===== config.mk =====
export PLATFORM = asap7
export DESIGN_NAME = accel_host_issuer
export DESIGN_NICKNAME = d
export VERILOG_FILES = /design/src/rtl/accel_pkg.sv /design/src/rtl/sync_fifo.sv /design/src/rtl/accel_host_issuer.sv
export SDC_FILE = /design/constraint.sdc
export NUM_CORES = 1
export LEC_CHECK = 0
export BUFFER_PORTS_ARGS = -buffer_cell BUFx3_ASAP7_75t_R
export CAP_MARGIN = 20
export CORE_MARGIN = 2
export CORE_UTILIZATION = 66
export CORNER = WC
export DETAILED_ROUTE_END_ITERATION = 10
export PLACE_DENSITY = 0.86
export SYNTH_ARGS = -nofsm -noshare
export SYNTH_HDL_FRONTEND = slang
export SYNTH_SLANG_ARGS = --single-unit
export TNS_END_PERCENT = 10

===== constraint.sdc =====
# times in ps, capacitances in fF
create_clock -name clk -period 1400 [get_ports clk]
set_input_delay 280 -clock clk [delete_from_list [all_inputs] [get_ports clk]]
set_output_delay 280 -clock clk [all_outputs]
set_load 2 [all_outputs]

===== src/rtl/accel_pkg.sv =====
// Shared constants and types for the host-side accelerator issuer.
// Holds instruction/result widths, the READ opcode and the NOP word.
package accel_pkg;

    localparam int INSTR_W  = 64;
    localparam int RESULT_W = 32;

    localparam logic [3:0] OP_READ = 4'hE;

    typedef logic [INSTR_W-1:0]  instr_t;
    typedef logic [RESULT_W-1:0] result_t;

    localparam instr_t NOP_WORD = '0;

    function automatic logic is_read(input instr_t word);
        return word[INSTR_W-1 -: 4] == OP_READ;
    endfunction

endpackage


===== src/rtl/sync_fifo.sv =====
// First-word fall-through synchronous FIFO with wrap-bit pointers.
// pop_data reads zero while empty so downstream sees a clean idle word.
module sync_fifo #(
    parameter int WIDTH = 32,
    parameter int DEPTH = 4
) (
    input  logic                     clk,
    input  logic                     rst,
    input  logic                     push,
    input  logic [WIDTH-1:0]         push_data,
    input  logic                     pop,
    output logic [WIDTH-1:0]         pop_data,
    output logic [$clog2(DEPTH):0]   count,
    output logic                     empty
);

    localparam int AW = $clog2(DEPTH);

    logic [WIDTH-1:0] mem [DEPTH];
    logic [AW:0]      wr_ptr;
    logic [AW:0]      rd_ptr;
    logic             full;
    logic             do_push;
    logic             do_pop;

    assign empty = wr_ptr == rd_ptr;
    assign full  = (wr_ptr[AW] != rd_ptr[AW]) &&
                   (wr_ptr[AW-1:0] == rd_ptr[AW-1:0]);

    // A pop in the same cycle frees the slot a full push needs
    assign do_pop  = pop && !empty;
    assign do_push = push && (!full || do_pop);

    assign count    = wr_ptr - rd_ptr;
    assign pop_data = empty ? '0 : mem[rd_ptr[AW-1:0]];

    always_ff @(posedge clk or posedge rst) begin
        if (rst) begin
            wr_ptr <= '0;
            rd_ptr <= '0;
        end else begin
            if (do_push) wr_ptr <= wr_ptr + 1'b1;
            if (do_pop)  rd_ptr <= rd_ptr + 1'b1;
        end
    end

    always_ff @(posedge clk) begin
        if (do_push) mem[wr_ptr[AW-1:0]] <= push_data;
    end

endmodule


===== src/rtl/accel_host_issuer.sv =====
// Queues host instructions, issues them to the accelerator one per cycle,
// and captures READ results into a credit-limited result FIFO.
module accel_host_issuer
    import accel_pkg::*;
#(
    parameter int CMD_DEPTH = 8,
    parameter int RES_DEPTH = 4,
    parameter int RD_LAT    = 6
) (
    input  logic                clk,
    input  logic                rst,
    input  logic [INSTR_W-1:0]  cmd_data,
    input  logic                cmd_valid,
    output logic                cmd_ready,
    output logic [INSTR_W-1:0]  accel_instr,
    output logic                accel_instr_valid,
    input  logic                accel_buffer_full,
    input  logic [RESULT_W-1:0] accel_result,
    output logic [RESULT_W-1:0] res_data,
    output logic                res_valid,
    input  logic                res_ready,
    output logic                busy
);

    localparam int CW = $clog2(CMD_DEPTH) + 1;
    localparam int RW = $clog2(RES_DEPTH) + 1;

    logic [CW-1:0] cmd_count;
    logic          cmd_empty;
    instr_t        cmd_head;
    logic          cmd_push;
    logic          head_read;
    logic          credit_ok;
    logic          issue;

    logic [RW-1:0] res_count;
    logic [RW-1:0] in_flight;
    logic          res_empty;
    logic          res_pop;
    logic          capture;

    logic [RD_LAT:1] pend;

    assign cmd_ready = cmd_count < CW'(CMD_DEPTH);
    assign cmd_push  = cmd_valid && cmd_ready;

    // Outstanding reads plus stored results may never exceed the FIFO size
    assign head_read = is_read(cmd_head);
    assign credit_ok = ({1'b0, in_flight} + {1'b0, res_count})
                       < (RW+1)'(RES_DEPTH);
    assign issue     = !cmd_empty && !accel_buffer_full &&
                       (!head_read || credit_ok);

    assign capture   = pend[RD_LAT];
    assign res_valid = !res_empty;
    assign res_pop   = res_valid && res_ready;

    assign busy = !cmd_empty || (in_flight != '0) ||
                  (pend != '0) || !res_empty;

    sync_fifo #(
        .WIDTH (INSTR_W),
        .DEPTH (CMD_DEPTH)
    ) u_cmd_fifo (
        .clk       (clk),
        .rst       (rst),
        .push      (cmd_push),
        .push_data (cmd_data),
        .pop       (issue),
        .pop_data  (cmd_head),
        .count     (cmd_count),
        .empty     (cmd_empty)
    );

    sync_fifo #(
        .WIDTH (RESULT_W),
        .DEPTH (RES_DEPTH)
    ) u_res_fifo (
        .clk       (clk),
        .rst       (rst),
        .push      (capture),
        .push_data (accel_result),
        .pop       (res_pop),
        .pop_data  (res_data),
        .count     (res_count),
        .empty     (res_empty)
    );

    always_ff @(posedge clk or posedge rst) begin
        if (rst) begin
            accel_instr       <= NOP_WORD;
            accel_instr_valid <= 1'b0;
        end else if (issue) begin
            accel_instr       <= cmd_head;
            accel_instr_valid <= 1'b1;
        end else begin
            accel_instr       <= NOP_WORD;
            accel_instr_valid <= 1'b0;
        end
    end

    // Token enters on the cycle after the strobe, exits RD_LAT cycles after it
    always_ff @(posedge clk or posedge rst) begin
        if (rst) begin
            pend <= '0;
        end else begin
            pend[1] <= accel_instr_valid && is_read(accel_instr);
            for (int i = 2; i <= RD_LAT; i++) begin
                pend[i] <= pend[i-1];
            end
        end
    end

    always_ff @(posedge clk or posedge rst) begin
        if (rst) begin
            in_flight <= '0;
        end else begin
            in_flight <= in_flight + RW'(issue && head_read) - RW'(capture);
        end
    end

endmodule


# Word-level counts from Yosys, hierarchy flattened
# Memory sizes are Yosys's and may differ from the RTL's.
# Index checks and enable logic that the tools add are counted.
# Widths: inputs -> output; s select.
[totals] reg_bits=88 mem_bits_rw=640 memories=2 input_bits=101 wordCells=63 output_inout_bits=100
[classes] add_sub_neg=9 n_eq_ne=8 magnitude_cmp=2 mux=8 reduce_logical=26
[memory_table] name="u_cmd_fifo.mem" depth=8 word_bits=64 rd=1 rd_clocked_by_memory_dff=0 write_ports=1 line="sync_fifo.sv:19" text="logic [WIDTH-1:0] mem [DEPTH];"
[memory_table] name="u_res_fifo.mem" depth=4 word_bits=32 rd=1 rd_clocked_by_memory_dff=0 write_ports=1 line="sync_fifo.sv:19"
[op_table] op="$mux 64" count=2
[op_table] op="$mux 32" count=1
[op_table] op="$logic_and 1x1->1" count=12
[op_table] op="$add 4x1->4 const B" count=2
[op_table] op="$eq 4x4->1 const B" count=2
[op_table] op="$add 3x1->3 const B" count=2
[op_table] op="$eq 3x3->1" count=2
[op_table] op="$logic_not 1->1" count=6
[op_table] op="$logic_or 1x1->1" count=6
[op_table] op="$reduce_bool 6->1" count=1
[op_table] op="$mux 1" count=5
[op_table] op="$add 3x3->4" count=1
[op_table] op="$eq 4x4->1" count=1
[op_table] op="$lt 4x3->1 const B" count=1
[op_table] op="$lt 4x4->1 const B" count=1
[op_table] op="$sub 4x4->4" count=1
[op_table] op="$add 3x1->3" count=1
[op_table] op="$reduce_bool 3->1" count=1
[op_table] op="$sub 3x1->3" count=1
[op_table] op="$sub 3x3->3" count=1
[op_table] op="$eq 2x2->1" count=1
[op_table] op="$ne 1x1->1" count=2

# Longest topological paths before layout
# Gate-level depths: netlist of the first run.
[depth] ltp_word=11 depth_mapped=14 depth_no_buf=13

# Modules after synthesis
# A second synthesis of the first run with hierarchy kept.
[unflattened] hier_cells=4103 hier_area_um2=511.845
[modules_own_cells] module="sync_fifo at u_cmd_fifo" n_inst=1 seq_area_each_um2=152.332 cells_each=3091 area_each_um2=373.452
[modules_own_cells] module="sync_fifo at u_res_fifo" n_inst=1 seq_area_each_um2=39.599 cells_each=753 area_each_um2=95.164
[modules_own_cells] module="accel_host_issuer" n_inst=1 seq_area_each_um2=28.052 cells_each=259 area_each_um2=43.230

# Worst setup path after synthesis of the first run
# No wires, ideal clock.
[synth_timing] path_kind="register to register" start="register u_res_fifo.rd_ptr[0]" end="register in_flight[2]" path_buffers=1 stages_incl_launch_ff=15 arrival_time_ps=721.5 setup_time_ps=34.4 setup_slack_ps=644.1 synth_period_minus_slack_ps=755.9 required_time_ps=1365.6 cell_sequence="DFFASRHQNx1 > INVx1 > BUFx2 > AND2x2 > FAx1 > INVx1 > AOI211x1 > NOR3x1 > AND4x1 > AND3x1 > XNOR2x2 > AND2x2 > FAx1 > XNOR2x2 > XNOR2x2"
[synth_via] elab_chain_len=8
[synth_lines] item="start, declared" line="sync_fifo.sv:21" text="logic [AW:0] rd_ptr;"
[synth_lines] item="start signal, assigned" line="sync_fifo.sv:43" text="if (do_pop) rd_ptr <= rd_ptr + 1'b1;"
[synth_lines] item="$sub 3x3->3" line="sync_fifo.sv:34" text="assign count = wr_ptr - rd_ptr;"
[synth_lines] item="$add 3x3->4" line="accel_host_issuer.sv:49" text="assign credit_ok = ({1'b0, in_flight} + {1'b0, res_count})"
[synth_lines] item="$lt 4x3->1" line="accel_host_issuer.sv:50" text="< (RW+1)'(RES_DEPTH);"
[synth_lines] item="$logic_or 1x1->1" line="accel_host_issuer.sv:52" text="(!head_read || credit_ok);"
[synth_lines] item="$logic_and 1x1->1" line="accel_host_issuer.sv:51" text="assign issue = !cmd_empty && !accel_buffer_full &&"
[synth_lines] item="$logic_and 1x1->1" line="accel_host_issuer.sv:118" text="in_flight <= in_flight + RW'(issue && head_read) - RW'(capture);"
[synth_lines] item="$add 3x1->3" line="accel_host_issuer.sv:118"
[synth_lines] item="$sub 3x1->3" line="accel_host_issuer.sv:118"
[synth_lines] item="end signal, assigned" line="accel_host_issuer.sv:118"
[synth_lines] item="end, declared" line="accel_host_issuer.sv:37" text="logic [RW-1:0] in_flight;"
# Every way passes these cells.
# A chain may end at the register's enable or synchronous reset.

# Worst setup path after layout of the first run
[layout_timing] start="register u_cmd_fifo.rd_ptr[0]" end="output cmd_ready"
[layout_via] elab_chain_len=2
[layout_lines] item="start, declared" line="sync_fifo.sv:21"
[layout_lines] item="start signal, assigned" line="sync_fifo.sv:43"
[layout_lines] item="$sub 4x4->4" line="sync_fifo.sv:34"
[layout_lines] item="$lt 4x4->1" line="accel_host_issuer.sv:44" text="assign cmd_ready = cmd_count < CW'(CMD_DEPTH);"
[layout_lines] item="end, declared" line="accel_host_issuer.sv:14" text="output logic cmd_ready,"
# Every way passes these cells.

==> impl_metrics.py, run 1 <==
metrics = {
    "power_and_ir_drop": {
        "clkPwrFrac_pct": 15.1,
        "p_comb_share_pct": 43.3,
        "p_switching_mw": 0.819,
        "seq_power_share_pct": 41.6,
        "p_leak_nw": 5460,
        "intPower_mw": 1.65,
        "ir_worst_vdd_mv": 2.52,
        "swShare_pct": 33.1,
        "powerDensity_nw_per_um2": 4850,
    },
    "floorplan": {
        "ios": 201,
        "dieWidth_microns": 31.2,
        "core_sq_um": 732,
        "initial_utilization_pct": 66.7,
        "fp.dieH_microns": 31.2,
        "rows": 100,
        "die-area_sq_um": 974,
    },
    "clock_tree": {
        "cts_tree": "built",
        "cts_root_buf": "BUFx8",
        "htree_levels": 2,
        "path_clk_slew_ps": 26,
        "clk_latency_ps": 140,
        "cts.sinks": 728,
        "cts_buffers": 41,
        "clk_path_buf_depth": 3,
        "cts_resized": 0,
        "ctsHoldBuffers": 0,
        "cts_setup_buffers": 0,
    },
    "finish": {
        "final_common_cell": "NAND2x1",
        "drive_gt1_share_pct": 29.0,
        "diodes": 0,
        "layout_common_cells": "NAND2x1 (961), DFFHQNx1 (640), OA21x2 (415)",
        "areaGrowthSynthToFinish_pct": 4.43,
        "nets": 3840,
        "fin_cells": 4019,
    },
    "worst_setup_path": {
        "rr_worst_depth": 10,
        "crit_chain": "BUFx5 > INVx2 > AO22x1 > AO31x2 > XNOR2x1 > INVx2 > BUFx3",
        "worstReg2RegStart": "u_cmd_fifo.rd_ptr[0]$_DFFE_PP0P_",
        "start_kind": "register",
        "cp-end-kind": "primary output",
        "worstSetupPathType": "reg -> out",
        "crit_start": "u_cmd_fifo.rd_ptr[0]$_DFFE_PP0P_",
        "worst_path_largest_cell_delay_ps": 178,
        "crit_top_cell": "INVx2",
        "arrival_ps": 731,
        "worst-r2r-setup-slack_ps": 461,
        "slowest_stage": "DFFASRHQNx1",
        "critPathRequiredTime_ps": 1120,
        "r2r_end": "u_cmd_fifo.mem[0][44]$_DFFE_PP_",
        "crit_fanout": 84,
    },
    "detailed_routing": {
        "remaining_drc_errors": 0,
        "routed-via-count": 30149,
        "m3_length_mm": 4.23,
        "wl_mm": 8.63,
        "dr_wl_m4_microns": 790,
        "wl_per_cell_microns": 2.15,
        "detail_route.first_pass.iterations": 4,
        "wl_m2_mm": 3.35,
        "antenna_left": 0,
        "first_iter_violations": 828,
        "via_per_inst": 7.50,
    },
    "timing": {
        "rsz0062_at_grt": "no",
        "worst_pin_slew_ps": 279,
        "relSlewSlack_pct": 13.0,
        "finalHoldViolCount": 0,
        "setup-tns-final_ps": 0,
        "setup_viol": 0,
        "min_period_over_period_pct": 72.2,
        "slew_viol_final": 0,
        "min_period_ps": 1011,
        "skew_ps": 15.3,
        "max_freq_mhz": 989,
    },
    "yosys": {
        "synth-seq-cells": 728,
        "yosysSeqAreaShare_pct": 45.0,
        "ys_warn_count": 1,
        "synth_cell_type_count": 35,
        "netlist_area_sq_um": 488,
        "avgSynthCellArea_sq_um": 0.132,
        "synth_flop_cell": "DFFHQNx1",
        "synth_cells": 3701,
        "async_reset_ff_share_pct": 12.1,
    },
    "outcome": {
        "run_status": "finished, final reports clean",
    },
    "global_routing": {
        "grt_max_degree": 97,
        "grt_usage_pct": 10.4,
        "grt_pass1_vias": 27154,
        "grt_pass1_wl_mm": 13.7,
        "overflow": 0,
    },
    "place": {
        "dp_cells": 3945,
        "gp_congestion": 0.567,
        "dp_hpwl_mm": 5.35,
        "numPortBuffers": 200,
    },
    "hold_path": {
        "hold_start": "pend[2]$_DFF_PP0_",
        "holdPathStages": 1,
        "hold_class": "reg -> reg",
        "holdPathEnd": "pend[3]$_DFF_PP0_",
    },
    "job": {
        "drv_cap": 0,
    },
}
-- metrics by stage --
step                instance area [sq um]  total power, mW  util, %  hold WS, ps  setup slack [ps]
floorplan                             492             1.98        -         71.5               644
global placement                      492             2.10     67.2         73.6               499
detailed placement                    492             2.11     67.2         73.6               489
CTS                                   510             2.48     69.7         67.6               384
global route                          510             2.56     69.7         68.1               352
finish                                510             2.47     69.7         66.7               389
-- state kept, by name, indices dropped and copies added (netlist names), 3 cells and up --
name and flops:
u_cmd_fifo.wr_ptr 4, u_res_fifo.mem 128, in_flight 3, u_cmd_fifo.mem 512
pend 6, accel_instr 64, u_res_fifo.wr_ptr 3, u_res_fifo.rd_ptr 3
u_cmd_fifo.rd_ptr 4
-- power groups by stage --
stage	Sequential, mW	Combinational [mW]	Clock (mW)
4_1_cts	1.03	1.07	0.375
3_5_place_dp	1.04	1.07	0
3_3_place_gp	1.04	1.06	0
5_1_grt	1.04	1.13	0.390
6_report	1.03	1.07	0.373
2_1_floorplan	1.02	0.954	0
-- synthesized netlist by cell type (2+ instances only) --
library cell | instances | share of area, %
AND2x2 | 12 | 0.21
AND3x1 | 65 | 1.2
AND4x1 | 7 | 0.15
AND5x1 | 6 | 0.14
AO21x1 | 4 | 0.072
AO31x2 | 2 | 0.096
AOI21x1 | 6 | 0.14
BUFx2 | 226 | 3.4
BUFx3 | 37 | 0.66
BUFx4f | 23 | 0.55
BUFx5 | 4 | 0.096
BUFx6f | 47 | 1.4
DFFASRHQNx1 | 88 | 6.8
DFFHQNx1 | 640 | 38
FAx1 | 2 | 0.084
INVx1 | 403 | 3.6
INVx2 | 3 | 0.036
NAND2x1 | 961 | 17
NOR2x1 | 5 | 0.090
OA211x2 | 316 | 7.5
OA21x2 | 415 | 8.7
OAI21x1 | 258 | 6.2
OR2x2 | 3 | 0.054
OR3x1 | 132 | 2.4
OR5x1 | 5 | 0.12
XNOR2x2 | 18 | 0.59
XOR2x2 | 5 | 0.16
-- area by class of cell --
cell class	instances	area [sq um]
flip-flops and latches	728	220
well taps	251	7.32
clock inverters	12	1.36
repair buffers	243	21.8
tie cells	88	3.85
fillers	3706	222
inverters	407	18.0
multi-input cells	2228	221
clock buffers	62	17.0
-- kinds of logic after synthesis --
group / synth area share, %
adders and majority gates: 0.0836
other: 0.00895
DFF: 45.0
and+or+nand+nor: 21.6
xor gates and xnor gates: 0.791
AOI/OAI and AO/OA: 22.8
buffers and inverters: 9.74
-- layer usage --
metal / track usage [%] / part of all wire (%) / vias to the layer above
M7: 0 / 0 / -
M1: - / - / 11938
M5: 2.03 / 3.0 / 0
M3: 21.5 / 49 / 1447
M6: 0 / 0 / 0
M4: 1.87 / 9.2 / 169
M2: 25.4 / 39 / 16595
-- worst max path at each step --
stage	to	slack (ps)	cells past startpoint
after floorplan	in_flight[2]$_DFF_PP0_	644	14
after global placement	u_cmd_fifo.mem[0][40]$_DFFE_PP_	499	10
after detailed placement	u_cmd_fifo.mem[0][37]$_DFFE_PP_	489	10
after CTS	cmd_ready	384	7
after global routing	cmd_ready	352	7
final	cmd_ready	389	7
-- worst max-delay path, delay by kind of cell, from the launching register on --
| family | cells | cell delay, ps |
|---|---|---|
| flip-flops | 1 | 178 |
| AO/OA/AOI/OAI | 2 | 87 |
| buffers and inverters | 4 | 262 |
| XOR/XNOR | 1 | 45 |
Power figures use the tool's default switching activity.
==> inputs of run 2 (changes only) <==
Settings changed: CORE_UTILIZATION 66 to 55, PLACE_DENSITY 0.86 to 0.77.
Clock period 1400 ps to 831 ps, I/O delays scaled along.
==> run 2 against run 1 <==
  * Register-to-register slack got worse by 390 ps
  * Critical path depth fell by 1
  * Non-clock buffer count rose by 18
  * First-iteration DRC count fell by 22%
  * Global-route usage fell by 1.3 points
  * Critical endpoint is now res_data[0]
  * Largest cell class unchanged
==> impl_metrics.py, run 2 (synthesized netlist as in run 1, its figures left out) <==
metrics = {
    "hold_path": {
        "hold_class": "in -> async",
    },
    "place": {
        "numPortBuffers": 200,
        "dp_slack_ps": 97.2,
        "place_area_sq_um": 495,
        "dp_hpwl_mm": 5.51,
        "gp_congestion": 0.548,
    },
    "detailed_routing": {
        "wl_mm": 8.87,
        "wl_m2_mm": 3.62,
        "dr_wl_m4_microns": 761,
        "via_per_inst": 7.43,
        "remaining_drc_errors": 0,
        "first_iter_violations": 645,
        "antenna_left": 0,
        "detail_route.first_pass.iterations": 4,
        "wl_per_cell_microns": 2.18,
        "routed-via-count": 30166,
        "m3_length_mm": 4.27,
    },
    "floorplan": {
        "fp.dieH_microns": 33.8,
        "dieWidth_microns": 33.8,
        "ios": 201,
        "core_sq_um": 874,
        "rows": 109,
        "die-area_sq_um": 1140,
        "initial_utilization_pct": 55.9,
    },
    "worst_setup_path": {
        "crit_fanout": 74,
        "slowest_stage": "BUFx6f",
        "rr_worst_depth": 12,
        "worst-r2r-setup-slack_ps": 74,
        "r2r_end": "in_flight[2]$_DFF_PP0_",
        "cp_num_buf_inv": 3,
        "start_kind": "register",
        "arrival_ps": 640,
        "worst_path_largest_cell_delay_ps": 105,
        "critPathRequiredTime_ps": 665,
        "cp-end-kind": "primary output",
        "crit_family": "buffers and inverters",
        "path_depth": 6,
        "crit_chain": "BUFx5 > BUFx6f > NAND2x1 > OA211x2 > OA21x2 > BUFx3",
        "worstReg2RegStart": "u_res_fifo.wr_ptr[0]$_DFFE_PP0P_",
        "worstSetupPathType": "reg -> out",
    },
    "finish": {
        "drive_gt1_share_pct": 29.4,
        "final_common_cell": "NAND2x1",
        "nets": 3858,
        "diodes": 0,
        "layout_common_cells": "NAND2x1 (961), DFFHQNx1 (640), OA21x2 (415)",
        "areaGrowthSynthToFinish_pct": 4.93,
        "largest_reg_flops": 512,
        "multi_input_area_sq_um": 221,
        "regArea_sq_um": 220,
        "n_fill_cell": 4523,
        "fin_area_sq_um": 513,
    },
    "timing": {
        "fin_ws_ps": 24.8,
        "max_freq_mhz": 1240,
        "slew_viol_final": 0,
        "finalHoldViolCount": 0,
        "setup-tns-final_ps": 0,
        "worst_pin_slew_ps": 294,
        "rsz0062_at_grt": "no",
        "min_period_ps": 806,
        "skew_ps": 16.7,
        "setup_viol": 0,
        "hold_ws_ps": 60.6,
        "relSlewSlack_pct": 8.01,
        "min_period_over_period_pct": 97.0,
    },
    "power_and_ir_drop": {
        "swShare_pct": 33.5,
        "ir_worst_vdd_mv": 3.11,
        "p_total_mw": 4.14,
        "p_leak_nw": 5500,
        "p_switching_mw": 1.39,
        "clkPwrFrac_pct": 14.5,
        "p_comb_share_pct": 43.8,
        "seq_power_share_pct": 41.7,
        "powerDensity_nw_per_um2": 8080,
        "intPower_mw": 2.75,
    },
    "clock_tree": {
        "cts_buffers": 41,
        "cts.sinks": 728,
        "clk_path_buf_depth": 3,
        "path_clk_slew_ps": 25,
        "cts_setup_buffers": 0,
        "htree_levels": 2,
        "cts_tree": "built",
        "clk_latency_ps": 141,
        "cts_root_buf": "BUFx8",
    },
    "global_routing": {
        "grt_usage_pct": 9.13,
        "grt_pass1_wl_mm": 14.0,
        "grt_pass1_vias": 26813,
        "overflow": 0,
        "grt_max_degree": 107,
    },
    "job": {
        "drv_cap": 0,
    },
    "outcome": {
        "run_status": "finished, final reports clean",
    },
}
[run 2: changes by cell type in the layout (fill, tap and decap cells not counted), moves of 2 or more]
| cell | before | now |
|---|---|---|
| BUFx3 | 205 | 207 |
| BUFx6f | 2 | 16 |
| INVx6 | 3 | 1 |
| BUFx4f | 4 | 11 |
| BUFx24 | 4 | 1 |
| BUFx10 | 5 | 2 |
| CKINVDCx5p33 | 0 | 2 |
[run 2: per-stage QoR]
step / std cells / utilization, %
2_1_floorplan: 3788 / -
3_3_place_gp: 3985 / 56.6
3_5_place_dp: 3985 / 56.6
4_1_cts: 4061 / 58.6
5_1_grt: 4061 / 58.6
6_report: 4061 / 58.6
[run 2: worst max path at each step]
stage	start	end	slack [ps]
final	u_res_fifo.rd_ptr[1]$_DFFE_PP0P_	res_data[0]	25
after CTS	u_res_fifo.rd_ptr[1]$_DFFE_PP0P_	res_data[28]	14
after detailed placement	u_res_fifo.wr_ptr[0]$_DFFE_PP0P_	in_flight[2]$_DFF_PP0_	97
after global routing	u_cmd_fifo.rd_ptr[2]$_DFFE_PP0P_	cmd_ready	4
after floorplan	u_res_fifo.rd_ptr[0]$_DFFE_PP0P_	in_flight[2]$_DFF_PP0_	75
after global placement	u_res_fifo.wr_ptr[0]$_DFFE_PP0P_	in_flight[2]$_DFF_PP0_	99
[run 2: routing by layer]
metal	vias to the layer above	share of wire [%]	track usage (%)
M1	11976	-	-
M2	16746	41	22.2
M3	1258	48	18.5
M4	180	8.6	2.02
M5	6	2.4	1.58
M6	0	0	0
M7	-	0	0
[run 2: timing repair]
action	in CTS	in global routing
hold buffers	0	0
setup endpoints to repair	33	2
resized for setup	5	1
[run 2: layout make-up]
class	count	area share, %
flip-flops and latches	728	42.9
well taps	273	1.55
clock buffers	62	3.06
clock inverters	14	0.398
multi-input cells	2228	43.1
tie cells	88	0.751
inverters	407	3.51
repair buffers	261	4.72
[run 2: power by group through the flow]
stage          logic (mW)  registers [mW]  clock network, mW
2_1_floorplan        1.60            1.72                  0
3_3_place_gp         1.80            1.75                  0
3_5_place_dp         1.81            1.76                  0
4_1_cts              1.82            1.73              0.606
5_1_grt              1.92            1.75              0.630
6_report             1.81            1.73              0.601
==> inputs of run 3 (changes only) <==
Settings changed: CORE_ASPECT_RATIO set to 0.9, MAX_ROUTING_LAYER set to M5.
==> run 3 against run 2 <==
  * Global-route usage up 2.9 points
  * Sequential share of layout area about the same
  * Clock power up 2%
  * Final cell count down 0.22%
  * Largest power group unchanged
  * Register-to-register slack worse by 3 ps
  * Maximum frequency up 1.6%
  * Wire length up 2.1%
  * Sequential cell count unchanged
  * Die area about the same
  * First-iteration DRC count up 16%
  * Critical path depth up 1
  * Setup slack better by 13 ps
==> impl_metrics.py, run 3 (synthesized netlist as in run 1, its figures left out) <==
metrics = {
    "hold_path": {
        "hold_start": "pend[2]$_DFF_PP0_",
        "holdPathStages": 1,
        "holdPathEnd": "pend[3]$_DFF_PP0_",
        "hold_class": "reg -> reg",
    },
    "clock_tree": {
        "htree_levels": 2,
        "path_clk_slew_ps": 24,
        "ctsHoldBuffers": 0,
        "cts_root_buf": "BUFx8",
        "cts_buffers": 41,
        "clk_latency_ps": 142,
        "cts.sinks": 728,
        "clk_path_buf_depth": 3,
        "cts_tree": "built",
    },
    "detailed_routing": {
        "antenna_left": 0,
        "via_per_inst": 7.49,
        "routed-via-count": 30351,
        "dr_wl_m4_microns": 778,
        "wl_per_cell_microns": 2.23,
        "remaining_drc_errors": 0,
        "detail_route.first_pass.iterations": 4,
        "m3_length_mm": 4.27,
        "wl_mm": 9.05,
        "first_iter_violations": 750,
        "wl_m2_mm": 3.70,
    },
    "worst_setup_path": {
        "crit_chain": "BUFx3 > XNOR2x2 > AND2x2 > NAND2x1 > BUFx4 > OA21x2 > BUFx3",
        "slowest_stage": "DFFASRHQNx1",
        "r2r_end": "in_flight[2]$_DFF_PP0_",
        "critPathRequiredTime_ps": 665,
        "worst-r2r-setup-slack_ps": 71,
        "start_kind": "register",
        "crit_top_cell": "BUFx3",
        "worstReg2RegStart": "u_res_fifo.wr_ptr[0]$_DFFE_PP0P_",
        "arrival_ps": 627,
        "crit_fanout": 35,
        "cp-end-kind": "primary output",
        "rr_worst_depth": 12,
        "worstSetupPathType": "reg -> out",
        "worst_path_largest_cell_delay_ps": 88,
    },
    "place": {
        "numPortBuffers": 200,
        "gp_congestion": 0.583,
        "dp_cells": 3977,
        "dp_hpwl_mm": 5.58,
    },
    "finish": {
        "largest_reg_flops": 512,
        "areaGrowthSynthToFinish_pct": 4.97,
        "postLayoutCoreUtil_pct": 58.3,
        "fin_cells": 4052,
        "diodes": 0,
        "drive_gt1_share_pct": 29.5,
        "nets": 3862,
        "final_common_cell": "NAND2x1",
        "layout_common_cells": "NAND2x1 (961), DFFHQNx1 (640), OA21x2 (415)",
    },
    "global_routing": {
        "grt_usage_pct": 12.0,
        "overflow": 0,
        "grt_pass1_wl_mm": 14.1,
        "grt_pass1_vias": 26638,
        "grt_max_degree": 105,
    },
    "power_and_ir_drop": {
        "seq_power_share_pct": 41.6,
        "p_comb_share_pct": 43.6,
        "clkPwrFrac_pct": 14.8,
        "p_total_mw": 4.16,
        "p_switching_mw": 1.39,
        "intPower_mw": 2.77,
        "swShare_pct": 33.3,
        "p_leak_nw": 5540,
        "powerDensity_nw_per_um2": 8120,
        "ir_worst_vdd_mv": 3.46,
    },
    "timing": {
        "min_period_ps": 793,
        "slew_viol_final": 0,
        "setup_viol": 0,
        "setup-tns-final_ps": 0,
        "rsz0062_at_grt": "no",
        "relSlewSlack_pct": 15.2,
        "finalHoldViolCount": 0,
        "min_period_over_period_pct": 95.4,
        "worst_pin_slew_ps": 271,
        "max_freq_mhz": 1260,
        "skew_ps": 15.6,
    },
    "floorplan": {
        "core_sq_um": 879,
        "fp.dieH_microns": 32.3,
        "ios": 201,
        "initial_utilization_pct": 55.5,
        "dieWidth_microns": 35.4,
        "rows": 104,
        "die-area_sq_um": 1140,
    },
    "outcome": {
        "run_status": "finished, final reports clean",
    },
    "job": {
        "drv_cap": 0,
    },
}
## run 3: layout make-up
type                            instances  area, sq um
Tie cell                               88         3.85
Inverter                              407         18.0
Tap cell                              261         7.61
Clock inverter                         10         1.17
Clock buffer                           65         16.7
Sequential cell                       728          220
Timing Repair Buffer                  265         24.6
Fill cell                            4573          367
Multi-Input combinational cell       2228          221
## run 3: timing repair
action | in CTS | in global routing
setup buffers | 0 | 0
endpoints found under the setup margin | 32 | 32
resized for setup | 1 | 4
## run 3: critical path, delay by kind of cell, from the launching register on
family,cells,cell delay (ps)
AOI/OAI and AO/OA,1,56
buffers and inverters,3,184
DFF,1,88
xor gates and xnor gates,1,80
and+or+nand+nor,2,64
## run 3: power by group through the flow
| stage | combinational, mW | sequential [mW] | clock (mW) |
|---|---|---|---|
| final | 1.82 | 1.73 | 0.616 |
| after global routing | 1.91 | 1.75 | 0.644 |
| after CTS | 1.82 | 1.73 | 0.621 |
| after detailed placement | 1.82 | 1.76 | 0 |
| after global placement | 1.80 | 1.76 | 0 |
| after floorplan | 1.60 | 1.72 | 0 |
## run 3: how the worst max path moves through the flow
stage	start	end	slack [ps]	cells after the start
CTS	u_res_fifo.rd_ptr[1]$_DFFE_PP0P_	res_data[29]	2	7
detailed placement	u_res_fifo.wr_ptr[0]$_DFFE_PP0P_	in_flight[2]$_DFF_PP0_	88	12
global placement	u_res_fifo.wr_ptr[0]$_DFFE_PP0P_	in_flight[2]$_DFF_PP0_	79	12
global route	u_res_fifo.rd_ptr[0]$_DFFE_PP0P_	res_data[31]	6	7
floorplan	u_res_fifo.rd_ptr[0]$_DFFE_PP0P_	in_flight[2]$_DFF_PP0_	75	14
finish	u_res_fifo.rd_ptr[0]$_DFFE_PP0P_	res_data[29]	38	7
## run 3: layer usage
metal | vias to the layer above | share of wire (%) | GRT usage, %
M1 | 11984 | - | -
M2 | 16785 | 41 | 23.1
M3 | 1394 | 47 | 18.3
M4 | 188 | 8.6 | 1.55
M5 | 0 | 3.3 | 1.98
M6 | 0 | 0 | -
M7 | - | 0 | -
## run 3: metrics by stage
| step | area, sq um | setup WS, ps | hold WS (ps) |
|---|---|---|---|
| 2_1_floorplan | 492 | 75.1 | 71.5 |
| 3_3_place_gp | 495 | 78.6 | 75.0 |
| 3_5_place_dp | 495 | 88.4 | 74.4 |
| 4_1_cts | 513 | 2.28 | 57.2 |
| 5_1_grt | 513 | 6.32 | 52.8 |
| 6_report | 513 | 37.9 | 59.8 |
